### config.mk
export PLATFORM = asap7
export DESIGN_NAME = cpu_dbus_arbiter
export DESIGN_NICKNAME = d
export VERILOG_FILES = /design/src/rtl/param_pkg.sv /design/src/rtl/cpu_dbus_arbiter_rr_arbiter.sv /design/src/rtl/cpu_dbus_arbiter.sv
export SDC_FILE = /design/constraint.sdc
export NUM_CORES = 1
export LEC_CHECK = 0
export ABC_AREA = 1
export BUFFER_PORTS_ARGS = -buffer_cell BUFx2_ASAP7_75t_R
export CORE_UTILIZATION = 50
export CORNER = TC
export DETAILED_ROUTE_END_ITERATION = 7
export PLACE_DENSITY_LB_ADDON = 0.12
export SETUP_SLACK_MARGIN = 30.0
export SLEW_MARGIN = 15
export SYNTH_ARGS = -nofsm -noshare
export SYNTH_HDL_FRONTEND = slang
export SYNTH_SLANG_ARGS = --single-unit
### constraint.sdc
# times in ps, capacitances in fF
create_clock -name clk_i -period 950 [get_ports clk_i]
set_clock_uncertainty 20 [all_clocks]
set_input_delay 0 -clock clk_i [delete_from_list [all_inputs] [get_ports clk_i]]
set_output_delay 0 -clock clk_i [all_outputs]
set_load 5 [all_outputs]
### src/rtl/param_pkg.sv
// ============================================================================
// Module      : param_pkg
// Description : Shared data-bus widths, arbiter state and captured-request type.
// Revision    : 1.0 - initial release
// ============================================================================
`default_nettype none

package param_pkg;

    localparam int DBUS_AW          = 32;
    localparam int DBUS_DW          = 32;
    localparam int DBUS_ISEL        = 4;
    localparam int DBUS_NUM_MASTERS = 4;

    typedef enum logic [0:0] {
        IDLE = 1'b0,
        BUSY = 1'b1
    } arb_state_e;

    typedef struct packed {
        logic [DBUS_AW-1:0]   adr;
        logic [DBUS_DW-1:0]   dat;
        logic                 we;
        logic [DBUS_ISEL-1:0] sel;
    } dbus_req_t;

endpackage

`default_nettype wire

### src/rtl/cpu_dbus_arbiter_rr_arbiter.sv
// ============================================================================
// Module      : rr_arbiter
// Description : Combinational round-robin pick: first requester at or after i_ptr.
// Revision    : 1.0 - initial release
// ============================================================================
`default_nettype none

module rr_arbiter #(
    parameter int NUM_REQ = 4,
    parameter int IW      = $clog2(NUM_REQ)
) (
    input  logic [NUM_REQ-1:0] i_req,
    input  logic [IW-1:0]      i_ptr,
    output logic               o_valid,
    output logic [IW-1:0]      o_idx
);

    logic [2*NUM_REQ-1:0] w_dbl;
    logic [NUM_REQ-1:0]   w_rot;

    // Rotating the doubled vector puts the pointer's requester at bit 0.
    assign w_dbl = {i_req, i_req} >> i_ptr;
    assign w_rot = w_dbl[NUM_REQ-1:0];

    always_comb begin
        int w_sum;
        o_valid = 1'b0;
        o_idx   = '0;
        w_sum   = 0;
        for (int k = 0; k < NUM_REQ; k++) begin
            if (!o_valid && w_rot[k]) begin
                o_valid = 1'b1;
                w_sum   = int'(i_ptr) + k;
                if (w_sum >= NUM_REQ) begin
                    w_sum = w_sum - NUM_REQ;
                end
                o_idx = IW'(w_sum);
            end
        end
    end

endmodule

`default_nettype wire

### src/rtl/cpu_dbus_arbiter.sv
// ============================================================================
// Module      : cpu_dbus_arbiter
// Description : N-master to 1-slave round-robin data-bus arbiter, one transfer
//               outstanding. Optional slave-ack timeout: DBUS_ARB_TIMEOUT_EN.
// Revision    : 1.0 - initial release
// ============================================================================
`default_nettype none

module cpu_dbus_arbiter
    import param_pkg::*;
#(
    parameter int NUM_MASTERS = param_pkg::DBUS_NUM_MASTERS,
    parameter int AW          = param_pkg::DBUS_AW,
    parameter int DW          = param_pkg::DBUS_DW,
    parameter int SW          = param_pkg::DBUS_ISEL,
    parameter int TIMEOUT_CYC = 255
) (
    input  logic                          clk_i,
    input  logic                          rst_ni,
    input  logic [NUM_MASTERS-1:0]        m_req_i,
    input  logic [NUM_MASTERS*AW-1:0]     m_adr_i,
    input  logic [NUM_MASTERS*DW-1:0]     m_dat_i,
    input  logic [NUM_MASTERS-1:0]        m_we_i,
    input  logic [NUM_MASTERS*SW-1:0]     m_sel_i,
    output logic [DW-1:0]                 m_dat_o,
    output logic [NUM_MASTERS-1:0]        m_ack_o,
    output logic                          s_req_o,
    output logic [AW-1:0]                 s_adr_o,
    output logic [DW-1:0]                 s_dat_o,
    output logic                          s_we_o,
    output logic [SW-1:0]                 s_sel_o,
    input  logic [DW-1:0]                 s_dat_i,
    input  logic                          s_ack_i,
    output logic [$clog2(NUM_MASTERS)-1:0] grant_o,
    output logic                          busy_o,
    output logic                          err_o
);

    localparam int c_IW = $clog2(NUM_MASTERS);

    typedef struct packed {
        logic [AW-1:0] adr;
        logic [DW-1:0] dat;
        logic          we;
        logic [SW-1:0] sel;
    } cap_req_t;

    arb_state_e      r_state;
    cap_req_t        r_req;
    logic            r_s_req;
    logic [c_IW-1:0] r_grant;
    logic [c_IW-1:0] r_rr_ptr;

    logic            w_arb_valid;
    logic [c_IW-1:0] w_arb_idx;
    logic [c_IW-1:0] w_ptr_next;
    logic            w_timeout;
    logic            w_force;
    logic            w_done;

    rr_arbiter #(
        .NUM_REQ (NUM_MASTERS),
        .IW      (c_IW)
    ) u_rr_arbiter (
        .i_req   (m_req_i),
        .i_ptr   (r_rr_ptr),
        .o_valid (w_arb_valid),
        .o_idx   (w_arb_idx)
    );

    assign w_ptr_next = (int'(r_grant) == NUM_MASTERS - 1) ? '0 : r_grant + 1'b1;

`ifdef DBUS_ARB_TIMEOUT_EN
    localparam int c_TO_W = (TIMEOUT_CYC > 255) ? 16 : 8;

    logic [c_TO_W-1:0] r_to_cnt;

    always_ff @(posedge clk_i or negedge rst_ni) begin
        if (!rst_ni) begin
            r_to_cnt <= '0;
        end else if (r_state == IDLE) begin
            r_to_cnt <= '0;
        end else begin
            r_to_cnt <= r_to_cnt + 1'b1;
        end
    end

    assign w_timeout = (r_state == BUSY) && (r_to_cnt == c_TO_W'(TIMEOUT_CYC));
    // A real ack in the timeout cycle takes precedence over the abort.
    assign w_force   = w_timeout && !s_ack_i;
    assign err_o     = w_force;
`else
    logic w_unused_timeout;
    assign w_unused_timeout = (TIMEOUT_CYC != 0);
    assign w_timeout        = 1'b0;
    assign w_force          = 1'b0;
    assign err_o            = 1'b0;
`endif

    assign w_done = s_ack_i || w_timeout;

    always_ff @(posedge clk_i or negedge rst_ni) begin
        if (!rst_ni) begin
            r_state  <= IDLE;
            r_req    <= '0;
            r_s_req  <= 1'b0;
            r_grant  <= '0;
            r_rr_ptr <= '0;
        end else begin
            case (r_state)
                IDLE: begin
                    if (w_arb_valid) begin
                        r_state   <= BUSY;
                        r_s_req   <= 1'b1;
                        r_grant   <= w_arb_idx;
                        r_req.adr <= m_adr_i[int'(w_arb_idx)*AW +: AW];
                        r_req.dat <= m_dat_i[int'(w_arb_idx)*DW +: DW];
                        r_req.we  <= m_we_i[w_arb_idx];
                        r_req.sel <= m_sel_i[int'(w_arb_idx)*SW +: SW];
                    end
                end
                BUSY: begin
                    if (w_done) begin
                        r_state  <= IDLE;
                        r_s_req  <= 1'b0;
                        r_rr_ptr <= w_ptr_next;
                    end
                end
                default: begin
                    r_state <= IDLE;
                    r_s_req <= 1'b0;
                end
            endcase
        end
    end

    always_comb begin
        m_ack_o = '0;
        m_dat_o = '0;
        if (r_state == BUSY) begin
            m_ack_o[r_grant] = w_done;
            if (!w_force) begin
                m_dat_o = s_dat_i;
            end
        end
    end

    assign s_req_o = r_s_req;
    assign s_adr_o = r_req.adr;
    assign s_dat_o = r_req.dat;
    assign s_we_o  = r_req.we;
    assign s_sel_o = r_req.sel;
    assign grant_o = r_grant;
    assign busy_o  = (r_state == BUSY);

endmodule

`default_nettype wire
Word level (Yosys, flattened, before mapping) --
Index checks and enable logic that the tools add are counted.
Storage, ports and cells: flip-flop bits (word level) 75, latch bits 0, RAM bits 0, ROM bits 0, input bits 315, output and inout bits 110, logic and storage cells 67, memories kept 0
Operators by class: add/subtract/negate cells 8, multipliers 0, divide/modulo/power cells 0, magnitude comparators 7, equality and inequality tests 3, shift operators 4, mux-type cells 25, bitwise logic cells 2, reduce and logical (&&, ||, !) cells 10
Operators by type and width (number):
- 128-bit by 8-bit indexed part select with 32-bit output | 2
- 32-bit 2-to-1 mux | 1
- 2-bit 2-to-1 mux | 9
- 16-bit by 5-bit indexed part select with 4-bit output | 1
- 1-bit 2-to-1 mux | 10
- 3-bit greater-or-equal comparator, second input constant | 3
- 8-bit by 2-bit right shift with 4-bit output | 1
- 2-bit by 1-bit subtractor with 2-bit output, second input constant | 4
- 2-bit by 2-bit adder with 3-bit output, second input constant | 2
- 2-bit by 3-bit less-than comparator with 1-bit output, second input constant | 2
- 2-bit AND reduction | 3
- 4-bit bitwise AND | 1
- 1-bit logical AND | 4
- 4-bit 2-to-1 mux | 1
- 1-bit one-hot mux with 2 select lines | 2
- 2-bit by 1-bit adder with 3-bit output, second input constant | 1
- 2-bit by 3-bit greater-or-equal comparator with 1-bit output, second input constant | 1
- 1-bit zero test | 3
- 2-bit by 1-bit adder with 2-bit output, second input constant | 1
- 1-bit binary-select mux with 2-bit select | 1
- 1-bit demux with 2-bit select | 1
- 2-bit by 1-bit == test with 1-bit output, second input constant | 1
- 2-bit by 1-bit greater-or-equal comparator with 1-bit output, second input constant | 1
- 2-bit by 1-bit inequality test with 1-bit output, second input constant | 1
- 2 further kinds | 2

Depth between registers and ports, before layout --
Gate-level depths: netlist (run 1).
depth after elaboration 13, gate-level depth with buffers 14, gate-level depth less buffers 11

By module --
From an unflattened synthesis (run 1), not the netlist that was laid out.
Second synthesis, totals: cell total of the unflattened synthesis 974, area, all modules 108.023 um2
Modules (own cells, without submodules):
- cpu_dbus_arbiter | times used 1, cells each 922, area an instance 102.556 um2, sequential area each 28.431 um2
- rr_arbiter | times used 1, cells each 52, area an instance 5.468 um2, sequential area each 0.000 um2

Least setup slack after synthesis (run 1) --
OpenSTA, ideal clock, no wires.
path type register to register, start register r_rr_ptr[0], end register r_req, in the netlist s_dat_o[11], library setup time 22.7 ps, arrival 329.7 ps, data required time 907.3 ps, setup slack 577.7 ps, stages on the path, launching flop included 13, path buffers 3, period minus slack after synthesis 372.3 ps, cell sequence DFFASRHQNx1 > BUFx3 > INVx3 > NAND2x1 > AOI21x1 > NOR2x2 > NAND3x2 > OAI21x1 > BUFx6f > BUFx3 > AOI21x1 > OAI21x1 > NAND2x1
Between the ends: longest elaborated chain between the ends 12, elaborated cells on any way between the ends 32, those cells by class add/sub (7); order compare (4); shift (2); mux (12); reduce/logical (7)
Ends and longest elaborated chain:
- start, declared | line cpu_dbus_arbiter.sv:52 | logic [c_IW-1:0] r_rr_ptr;
- start signal, assigned | line cpu_dbus_arbiter.sv:126 | r_rr_ptr <= w_ptr_next;
- parallel branches: the longest is 12 deep, another holds 2-bit by 1-bit adder with 3-bit output
- end, declared | line cpu_dbus_arbiter.sv:49 | cap_req_t r_req;
Parallel ways; which one is timed is not known. A chain may end at the register's enable or synchronous reset.

Final worst setup path (run 1) --
start register r_rr_ptr[0], end register r_req, in the netlist s_sel_o[3]
Between the ends: longest elaborated chain between the ends 12, elaborated cells on any way between the ends 32, those cells by class add/sub (7); order compare (4); shift (2); mux (12); reduce/logical (7)
Ends and longest elaborated chain:
- parallel branches: the longest is 12 deep, another holds 2-bit by 1-bit adder with 3-bit output
Parallel ways; which one is timed is not known.

==> impl_results.md, run 1 <==
- Crit path kind: reg -> reg
- Vias/cell: 6.362
- DP HPWL: 2439 µm
- Synth Register Bits: 75
- PwrDens: 9317 nW/µm²
- Die area: 287.9 µm²
- Predominant post-synthesis flop cell: DFFASRHQNx1
- Status: finished, violations left
- # port buffers: 423
- Startpoint Class: flip-flop
- Filler cells: 790
- Final hold violations: 0
- # rows: 55
- FF+latch area: 28.43 µm²
- I/O pins: 425
- All-layer global routing usage: 14.73%
- Slew @ Worst Pin: 358.9 ps
- Wire length on M3: 2345 µm
- Largest net degree at the start of global routing: 86
- Synth Cell Area: 112.0 µm²
- Via count: 14289
- Final worst path period share: 77.42%
- Chip Height: 16.97 µm
- Vias in the first global route: 11351
- Clk root buf: BUFx4
- Post-placement setup slack: 321.1 ps
- Post-route minimum period: 735.5 ps
- Detail Route M4 WL: 789 µm
- DIE WIDTH: 16.97 µm
- Post-Syn Area per Cell: 0.1103 µm²
- FFs w/ async S/R, synth: 100.0%
- Antenna fix cells: 0
- Leakage Power: 0.1503 µW
- Fin Setup TNS: 0 ps
- CTS-repair resized insts: 0
- Footprint of the multi-input gates: 68.45 µm²
- Post-synthesis sequential area ratio: 25.38%
- Worst VDD drop: 6.367 mV
- Max clock buf depth: 2
- CP Launch Point: r_rr_ptr[0]
- Num CTS Buffers: 9
- First-pass GRT wire length: 5453 µm
- Synth top area share: 25.38%
- Worst Path Required: 981 ps
- Ys Warns: 1
- Final setup viols: 0
- Cells after Synth: 1016
- Crit. End Element: flip-flop
- Worst Min Path Start: m_adr_i[108]
- Initial DRC count: 190
- Worst rel slew slack: -12.15%
- Routed len/inst: 2.079 µm
- Max Fclk: 1.360 GHz
- Post-synth cell types: 28
- PnR worst setup slack: 214.5 ps
- Post-synth top area cell: DFFASRHQNx1
- Overflow after GRT: 0
- WL M2: 1214 µm
- RSZ-0062 raised after global routing: false
- Core Area: 221.3 µm²
- Failing checks: slew limit
- CP Max Fanout: 85
- Synth area leaders: DFFASRHQNx1 (25%), AOI21x1 (21%), NOR2x1 (9.8%)
- Clock latency on the worst-skew pair: 64 ps
- Reg-to-reg critical path startpoint: r_rr_ptr[0]
- Final ANT Viol Nets: 0
- Fin. max-slew vios: 42
- TritonCTS clock tree: done
- Final Routed Wirelength: 4669 µm
- Clock Sink Count: 75
- Final-stage net count: 2447
- TritonRoute pass-1 iters: 4
- Starting Density: 50.62%
- Maxcap violations: 0
- Hold WC Path Type: in -> reg
- Routability cong.: 0.5899
- Area delta synth->final: 74.08%
- Layout cell share with drive strength beyond 1: 56.79%
- Drt drc: 0
- WP data arrival: 766 ps
- CTS clk-pin slew, worst paths: 26 ps
- H-tree depth: 3
==> stage by stage <==
stage / utilization, % / std cells / power [µW] / instance area, µm² / hold WS, ps
floorplan: - / 1090 / 1113 / 115.3 / -41.16
global placement: 65.18 / 1564 / 1236 / 144.3 / -28.00
detailed placement: 65.18 / 1564 / 1242 / 144.3 / -27.92
CTS: 76.46 / 1899 / 1496 / 169.2 / -73.11
global route: 88.12 / 2246 / 1869 / 195.0 / 0.006779
finish: 88.12 / 2246 / 1817 / 195.0 / 0.3213
==> cell usage after synthesis, types with 2 or more instances <==
library cell and instances:
DFFASRHQNx1 75, BUFx6f 2, BUFx5 2, OR2x2 52
NAND2x1 89, AOI21x1 201, AND2x2 35, OAI21x1 47
OA21x2 2, BUFx4f 2, AO21x1 63, BUFx2 37
NAND3x1 33, NAND2x2 3, NOR2x1 126, NOR3x1 3
BUFx4 2, AND3x1 5, INVx1 205, BUFx3 24
==> kinds of logic (layout without fill, tap and decap cells) <==
group | after synthesis | after routing | share of synthesized area [%]
simple gates | 348 | 348 | 29.91
buf+inv | 276 | 1322 | 13.44
xor+xnor | 1 | 1 | 0.1432
other cells | 2 | 76 | 0.07808
flops | 75 | 75 | 25.38
compound gates | 314 | 314 | 31.05
==> state kept, by name, indices dropped and copies added, names as in the netlist <==
| signal | flops |
|---|---|
| s_adr_o | 32 |
| s_dat_o | 32 |
| s_sel_o | 4 |
| grant_o | 2 |
| r_rr_ptr | 2 |
| busy_o | 1 |
| s_req_o | 1 |
| s_we_o | 1 |
==> final cells by class <==
type / instances / share of cell area, %
repair buffers: 1101 / 41.49
well taps: 110 / 1.645
tie cells: 76 / 1.705
flip-flops and latches: 75 / 14.58
inverters: 206 / 4.643
clock buffers: 12 / 0.7028
clock inverters: 3 / 0.1346
multi-input cells: 663 / 35.10
==> routing by layer <==
| metal | up-vias | global-route usage (%) | share of wire, % |
|---|---|---|---|
| M2 | 7219 | 30.11 | 26 |
| M3 | 1491 | 28.50 | 50 |
| M7 | - | 0 | 0 |
| M5 | 0 | 6.567 | 6.9 |
| M4 | 294 | 7.493 | 17 |
| M6 | 0 | 0 | 0 |
| M1 | 5285 | - | - |
==> worst max-delay path, stage by stage (launching register included) <==
cell         delay (ps)
DFFASRHQNx1         129
INVx3                50
NAND2x1              23
AOI21x1              23
NOR2x1               28
AOI21x1              21
INVx1                24
NAND2x2              52
BUFx3                89
AOI21x1              33
BUFx2                32
NOR2x1               12
AOI21x1              12
BUFx2                22
NAND2x1              10
BUFx2                18
BUFx2                16
BUFx2                16
==> layout by cell type, fill, tap and decap left out, types with 2 or more instances in the layout <==
cell type / count
OR2x2: 52
OA21x2: 2
NAND3x1: 33
AO21x1: 63
NAND2x2: 3
NOR3x1: 3
INVx1: 204
BUFx3: 11
NAND2x1: 89
NOR2x1: 126
AOI21x1: 201
DFFASRHQNx1: 75
BUFx16f: 2
INVx3: 2
TIEHIx1: 75
BUFx2: 1089
OAI21x1: 47
AND3x1: 5
BUFx4: 9
AND2x2: 35
==> final timing paths <==
path,slack [ps],cells after the start,endpoint
hold reg to reg,49,1,grant_o[1]
setup / recovery,215,17,s_sel_o[3]
max in group asynchronous,763,11,s_sel_o[2]
min in group asynchronous,7,8,s_dat_o[8]
hold / removal,0.3,8,s_adr_o[12]
setup reg to reg,215,17,s_sel_o[3]
==> power breakdown <==
group | internal, µW | switching (µW)
combinational | 706 | 833
clock | 27.6 | 36.8
sequential | 174 | 39.3
total | 908 | 909
==> repair_timing <==
item,in CTS,in global routing
hold buffers,320,345
hold endpoints to repair,148,110
setup buffers,0,0
endpoints found under the setup margin,0,0
(Power assumes the default switching activity.)
==> inputs of run 2 (changes only) <==
ABC_AREA = 0   (was 1)
CORE_UTILIZATION = 45   (was 50)
clock period = 705 ps   (was 950 ps; I/O delays follow)
==> impl_results.md, run 2 <==
- Startpoint Class: flip-flop
- Reg-to-reg critical path startpoint: r_rr_ptr[1]
- Cells along the critical path: INVx1 > AO21x1 > AO221x2 > BUFx6f > OR2x2 > OAI21x1 > BUFx2 > AOI21x1 > BUFx2 > BUFx2 > BUFx2
- Wire length on M3: 1717 µm
- Initial DRC count: 250
- Worst Min Path Start: m_dat_i[109]
- Vias in the first global route: 9318
- Commonest cells after routing, fill and taps aside: BUFx2 (897), AND2x2 (190), INVx1 (78)
- Post-synth cell types: 24
- All-layer global routing usage: 14.21%
- Worst Path Required: 734 ps
- Area delta synth->final: 83.40%
- WP data arrival: 543 ps
- RSZ-0062 raised after global routing: false
- Crit path kind: reg -> reg
- # port buffers: 423
- Cells after Synth: 687
- Synth area leaders: DFFASRHQNx1 (34%), AND2x2 (20%), AO221x1 (9.2%)
- Flop2flop setup slack: 191 ps
- Final-stage net count: 1939
- TritonRoute pass-1 iters: 4
- Setup bufs post-CTS: 0
- Clk root buf: BUFx4
- Commonest non-fill, non-tap cell in the layout: BUFx2
- Post-Syn Area per Cell: 0.1219 µm²
- H-tree depth: 3
- Ys Warns: 1
- Clock latency on the worst-skew pair: 64 ps
- Cells after DPL: 1238
- FFs w/ async S/R, synth: 100.0%
- Drt drc: 0
- Most used cell, CP: BUFx2
- CP Launch Point: r_rr_ptr[1]
- Final Routed Wirelength: 3556 µm
- Slew @ Worst Pin: 250.8 ps
- Chip Height: 15.64 µm
- Worst r2r path cells: 11
- Final hold violations: 0
- Via count: 11087
- Placed cell areas: 117.2 µm²
- Fin Setup TNS: 0 ps
- Synth Register Bits: 75
- Design Area, Final: 153.6 µm²
- Worst VDD drop: 2.719 mV
- Fin. max-slew vios: 0
- PwrDens: 8473 nW/µm²
- Synth top area share: 33.94%
- Vias/cell: 6.412
- Maxcap violations: 0
- Clock Sink Count: 75
- First-pass GRT wire length: 4474 µm
- Crit. End Element: flip-flop
- Worst rel slew slack: 21.61%
- Final ANT Viol Nets: 0
- Antenna fix cells: 0
- Leakage Power: 0.1257 µW
- Worst r2r dst: s_adr_o[28]
- DIE WIDTH: 15.64 µm
- TritonCTS clock tree: done
- Predominant post-synthesis flop cell: DFFASRHQNx1
- Layout cell share with drive strength beyond 1: 72.87%
- Hold EP: s_dat_o[13]
- Post-synthesis sequential area ratio: 33.94%
- Die area: 244.7 µm²
- Max Fclk: 1.947 GHz
- Starting Density: 45.60%
- CTS clk-pin slew, worst paths: 26 ps
- Core Area: 183.7 µm²
- Status: completed
- Worst path slowest cell: AO221x2
- Routability cong.: 0.5758
- Top cells by count, synth: AND2x2 (190), INVx1 (78), DFFASRHQNx1 (75), AO21x1 (59)
- Detail Route M4 WL: 580 µm
- CP Max Fanout: 61
- Final setup viols: 0
- Max clock buf depth: 2
- Synth Cell Area: 83.78 µm²
- Hold depth: 6
- Most frequent cell after synthesis: AND2x2
- Post-synth top area cell: DFFASRHQNx1
- Routed len/inst: 2.057 µm
- DP HPWL: 2035 µm
- WL M2: 946 µm
- Num CTS Buffers: 9
- Hold WC Path Type: in -> reg
- Overflow after GRT: 0
- Largest net degree at the start of global routing: 75
- Post-route minimum period: 513.7 ps
- CP peak stage delay: 109 ps
- Filler-free cell count of the finished design: 1729
- I/O pins: 425
- Final worst path period share: 72.87%
- # rows: 50
[run 2: worst max-delay path by stage]
| stage | to | slack [ps] | depth (start not counted) |
|---|---|---|---|
| final | s_adr_o[28] | 191 | 11 |
| after global routing | s_adr_o[28] | 182 | 11 |
| after CTS | s_adr_o[17] | 239 | 9 |
| after detailed placement | s_adr_o[24] | 270 | 7 |
| after global placement | s_adr_o[24] | 274 | 7 |
| after floorplan | s_adr_o[5] | 387 | 8 |
[run 2: power by group]
group | internal, µW | total, µW | leakage (µW) | switching [µW]
clock network | 33.8 | 82.9 | 0.00196 | 49.1
registers | 214 | 242 | 0.0130 | 28.3
logic | 487 | 976 | 0.111 | 489
[run 2: metrics by stage]
step / total power [µW] / setup slack, ps / util (%) / hold slack (ps)
after floorplan: 813.6 / 387.4 / - / -41.16
after global placement: 956.8 / 274.2 / 63.82 / -1.784
after detailed placement: 959.7 / 270.2 / 63.82 / -0.5849
after CTS: 1164 / 239.4 / 74.79 / -43.47
after global routing: 1336 / 181.6 / 83.63 / 1.453
final: 1302 / 191.3 / 83.63 / 4.397
[run 2: metal layers]
layer	vias to the layer above	GRT usage (%)	part of all wire (%)
M1	4100	-	-
M2	5484	27.33	27
M3	1194	26.98	48
M4	309	7.793	16
M5	0	8.252	8.8
M6	0	0	0
M7	-	0	0
[run 2: worst max-delay path, delay by kind of cell, from the launching register on]
family          cells  cell delay [ps]
compound gates      4              160
buf+inv             6              180
flops               1               71
simple gates        1               42
[run 2: cell type report]
cell class | count | area (µm²)
Fill cell | 757 | 30.06
Clock buffer | 11 | 1.196
Sequential cell | 75 | 28.43
Tie cell | 76 | 3.324
Multi-Input combinational cell | 476 | 47.39
Timing Repair Buffer | 908 | 66.54
Tap cell | 100 | 2.916
Inverter | 78 | 3.412
Clock inverter | 5 | 0.4374
[run 2: cells by family (layout without fill, tap and decap cells)]
| group | Yosys count | count (layout) | synth area share [%] |
|---|---|---|---|
| buffers and inverters | 134 | 1002 | 9.415 |
| and+or+nand+nor | 253 | 253 | 26.44 |
| xor gates and xnor gates | 1 | 1 | 0.1914 |
| other | 2 | 76 | 0.1044 |
| AOI/OAI and AO/OA | 222 | 222 | 29.92 |
| DFF | 75 | 75 | 33.94 |
[run 2: what timing repair did]
| item | in CTS | in global routing |
|---|---|---|
| setup endpoints to repair | 0 | 0 |
| resized for setup | 0 | 0 |
| hold buffers | 254 | 219 |
| hold endpoints to repair | 95 | 69 |
==> inputs of run 3 (changes only) <==
clock period = 490 ps   (was 705 ps; I/O delays follow)
==> impl_results.md, run 3 (same netlist as run 2, synthesis figures left out) <==
- All-layer global routing usage: 14.51%
- CP Max Fanout: 36
- First-pass GRT wire length: 4550 µm
- H-tree depth: 3
- Final hold violations: 0
- Worst Path Required: 519 ps
- Status: completed
- CTS clk-pin slew, worst paths: 25 ps
- Final-stage net count: 1939
- Clock latency on the worst-skew pair: 64 ps
- Post-route minimum period: 440.7 ps
- Wire length on M3: 1696 µm
- WP data arrival: 470 ps
- Cells along the critical path: INVx1 > AO21x1 > AO221x2 > BUFx6f > OR2x2 > OAI21x1 > BUFx2 > AOI21x1 > BUFx2 > BUFx2 > BUFx2
- Commonest non-fill, non-tap cell in the layout: BUFx2
- Detail Route M4 WL: 593 µm
- CP peak stage delay: 73 ps
- Fin. max-slew vios: 0
- DIE WIDTH: 15.64 µm
- Leakage Power: 0.1257 µW
- Worst rel slew slack: 24.95%
- FF+latch area: 28.43 µm²
- Initial DRC count: 266
- Routability cong.: 0.5884
- PwrDens: 12150 nW/µm²
- Largest net degree at the start of global routing: 87
- Clk root buf: BUFx4
- Gate power share: 74.7%
- Max clock buf depth: 2
- Maxcap violations: 0
- Worst path slowest cell: AO221x2
- Crit path kind: reg -> reg
- Final Routed Wirelength: 3545 µm
- Chip Height: 15.64 µm
- Core Area: 183.7 µm²
- Int Power: 1057 µW
- Uppermost routed layer: M5
- Max Fclk: 2.269 GHz
- Num CTS Buffers: 9
- Sequential share of power: 18.7%
- TritonRoute pass-1 iters: 4
- Startpoint Class: flip-flop
- Filler cells: 733
- Layout cell share with drive strength beyond 1: 72.85%
- Drt drc: 0
- Design Area, Final: 153.7 µm²
- Clock Sink Count: 75
- Placed cell areas: 117.7 µm²
- Commonest cells after routing, fill and taps aside: BUFx2 (896), AND2x2 (190), INVx1 (78)
- Switching Share: 43.44%
- TritonCTS clock tree: done
- I/O pins: 425
- Routed len/inst: 2.052 µm
- Most used cell, CP: BUFx2
- Slew @ Worst Pin: 240.1 ps
- Final worst path period share: 89.94%
- Final ANT Viol Nets: 0
- Vias in the first global route: 9445
- Fin Setup TNS: 0 ps
- RSZ-0062 raised after global routing: false
- Crit. End Element: flip-flop
- # rows: 50
- Final setup viols: 0
- Via count: 10978
- Overflow after GRT: 0
- Antenna fix cells: 0
- Area delta synth->final: 83.50%
- Footprint of the multi-input gates: 47.39 µm²
- Die area: 244.7 µm²
- Psw: 811.4 µW
- Starting Density: 45.60%
- WL M2: 958 µm
- Clock share of power: 6.6%
- DP HPWL: 2069 µm
- # port buffers: 423
- Hold WC Path Type: in -> reg
- Worst VDD drop: 4.123 mV
- Vias/cell: 6.353
[run 3: critical path, delay by kind of cell (launching register included)]
family / cells / cell delay, ps
AOI/OAI and AO/OA: 4 / 122
buffers and inverters: 6 / 160
DFF: 1 / 71
and+or+nand+nor: 1 / 35
[run 3: metal layers]
layer | up-vias | track usage, %
M1 | 4099 | -
M2 | 5381 | 26.89
M3 | 1188 | 27.74
M4 | 310 | 8.775
M5 | 0 | 8.453
M6 | 0 | 0
M7 | - | 0
[run 3: what timing repair did]
item,4_1_cts,5_1_grt
hold buffers,255,217
gates resized for setup,0,0
endpoints found under the hold margin,118,69
setup buffers,0,0
[run 3: through the flow]
stage | util [%] | hold WS [ps] | std cells | setup slack, ps | power (µW)
2_1_floorplan | - | -41.16 | 761 | 172.4 | 1171
3_3_place_gp | 64.06 | -1.342 | 1241 | 122.6 | 1374
3_5_place_dp | 64.06 | -1.176 | 1241 | 116.1 | 1380
4_1_cts | 75.07 | -43.41 | 1511 | 100.0 | 1677
5_1_grt | 83.68 | 0.5743 | 1728 | 43.97 | 1921
6_report | 83.68 | 4.574 | 1728 | 49.30 | 1868
[run 3: path summary, 6_finish.rpt]
path | cells after the start | to | startpoint | slack, ps
hold / removal | 7 | s_adr_o[22] | m_adr_i[118] | 5
max in group asynchronous | 6 | s_adr_o[20] | rst_ni | 361
setup reg to reg | 11 | s_adr_o[7] | r_rr_ptr[1] | 49
setup / recovery | 11 | s_adr_o[7] | r_rr_ptr[1] | 49
hold reg to reg | 1 | s_req_o | s_req_o | 41
min in group asynchronous | 7 | s_dat_o[25] | rst_ni | 18
[run 3: area by class of cell]
| class | count | area share [%] |
|---|---|---|
| Tie cell | 76 | 2.162 |
| Multi-Input combinational cell | 476 | 30.82 |
| Inverter | 78 | 2.219 |
| Clock buffer | 12 | 0.9105 |
| Sequential cell | 75 | 18.49 |
| Timing Repair Buffer | 908 | 43.33 |
| Clock inverter | 3 | 0.1612 |
| Tap cell | 100 | 1.897 |
[run 3: power groups by stage]
stage                     clock (µW)  combinational, µW  sequential, µW
final                            124               1390             349
after global placement             0               1020             350
after detailed placement           0               1030             351
after CTS                        122               1210             346
after floorplan                    0                825             345
after global routing             130               1440             353
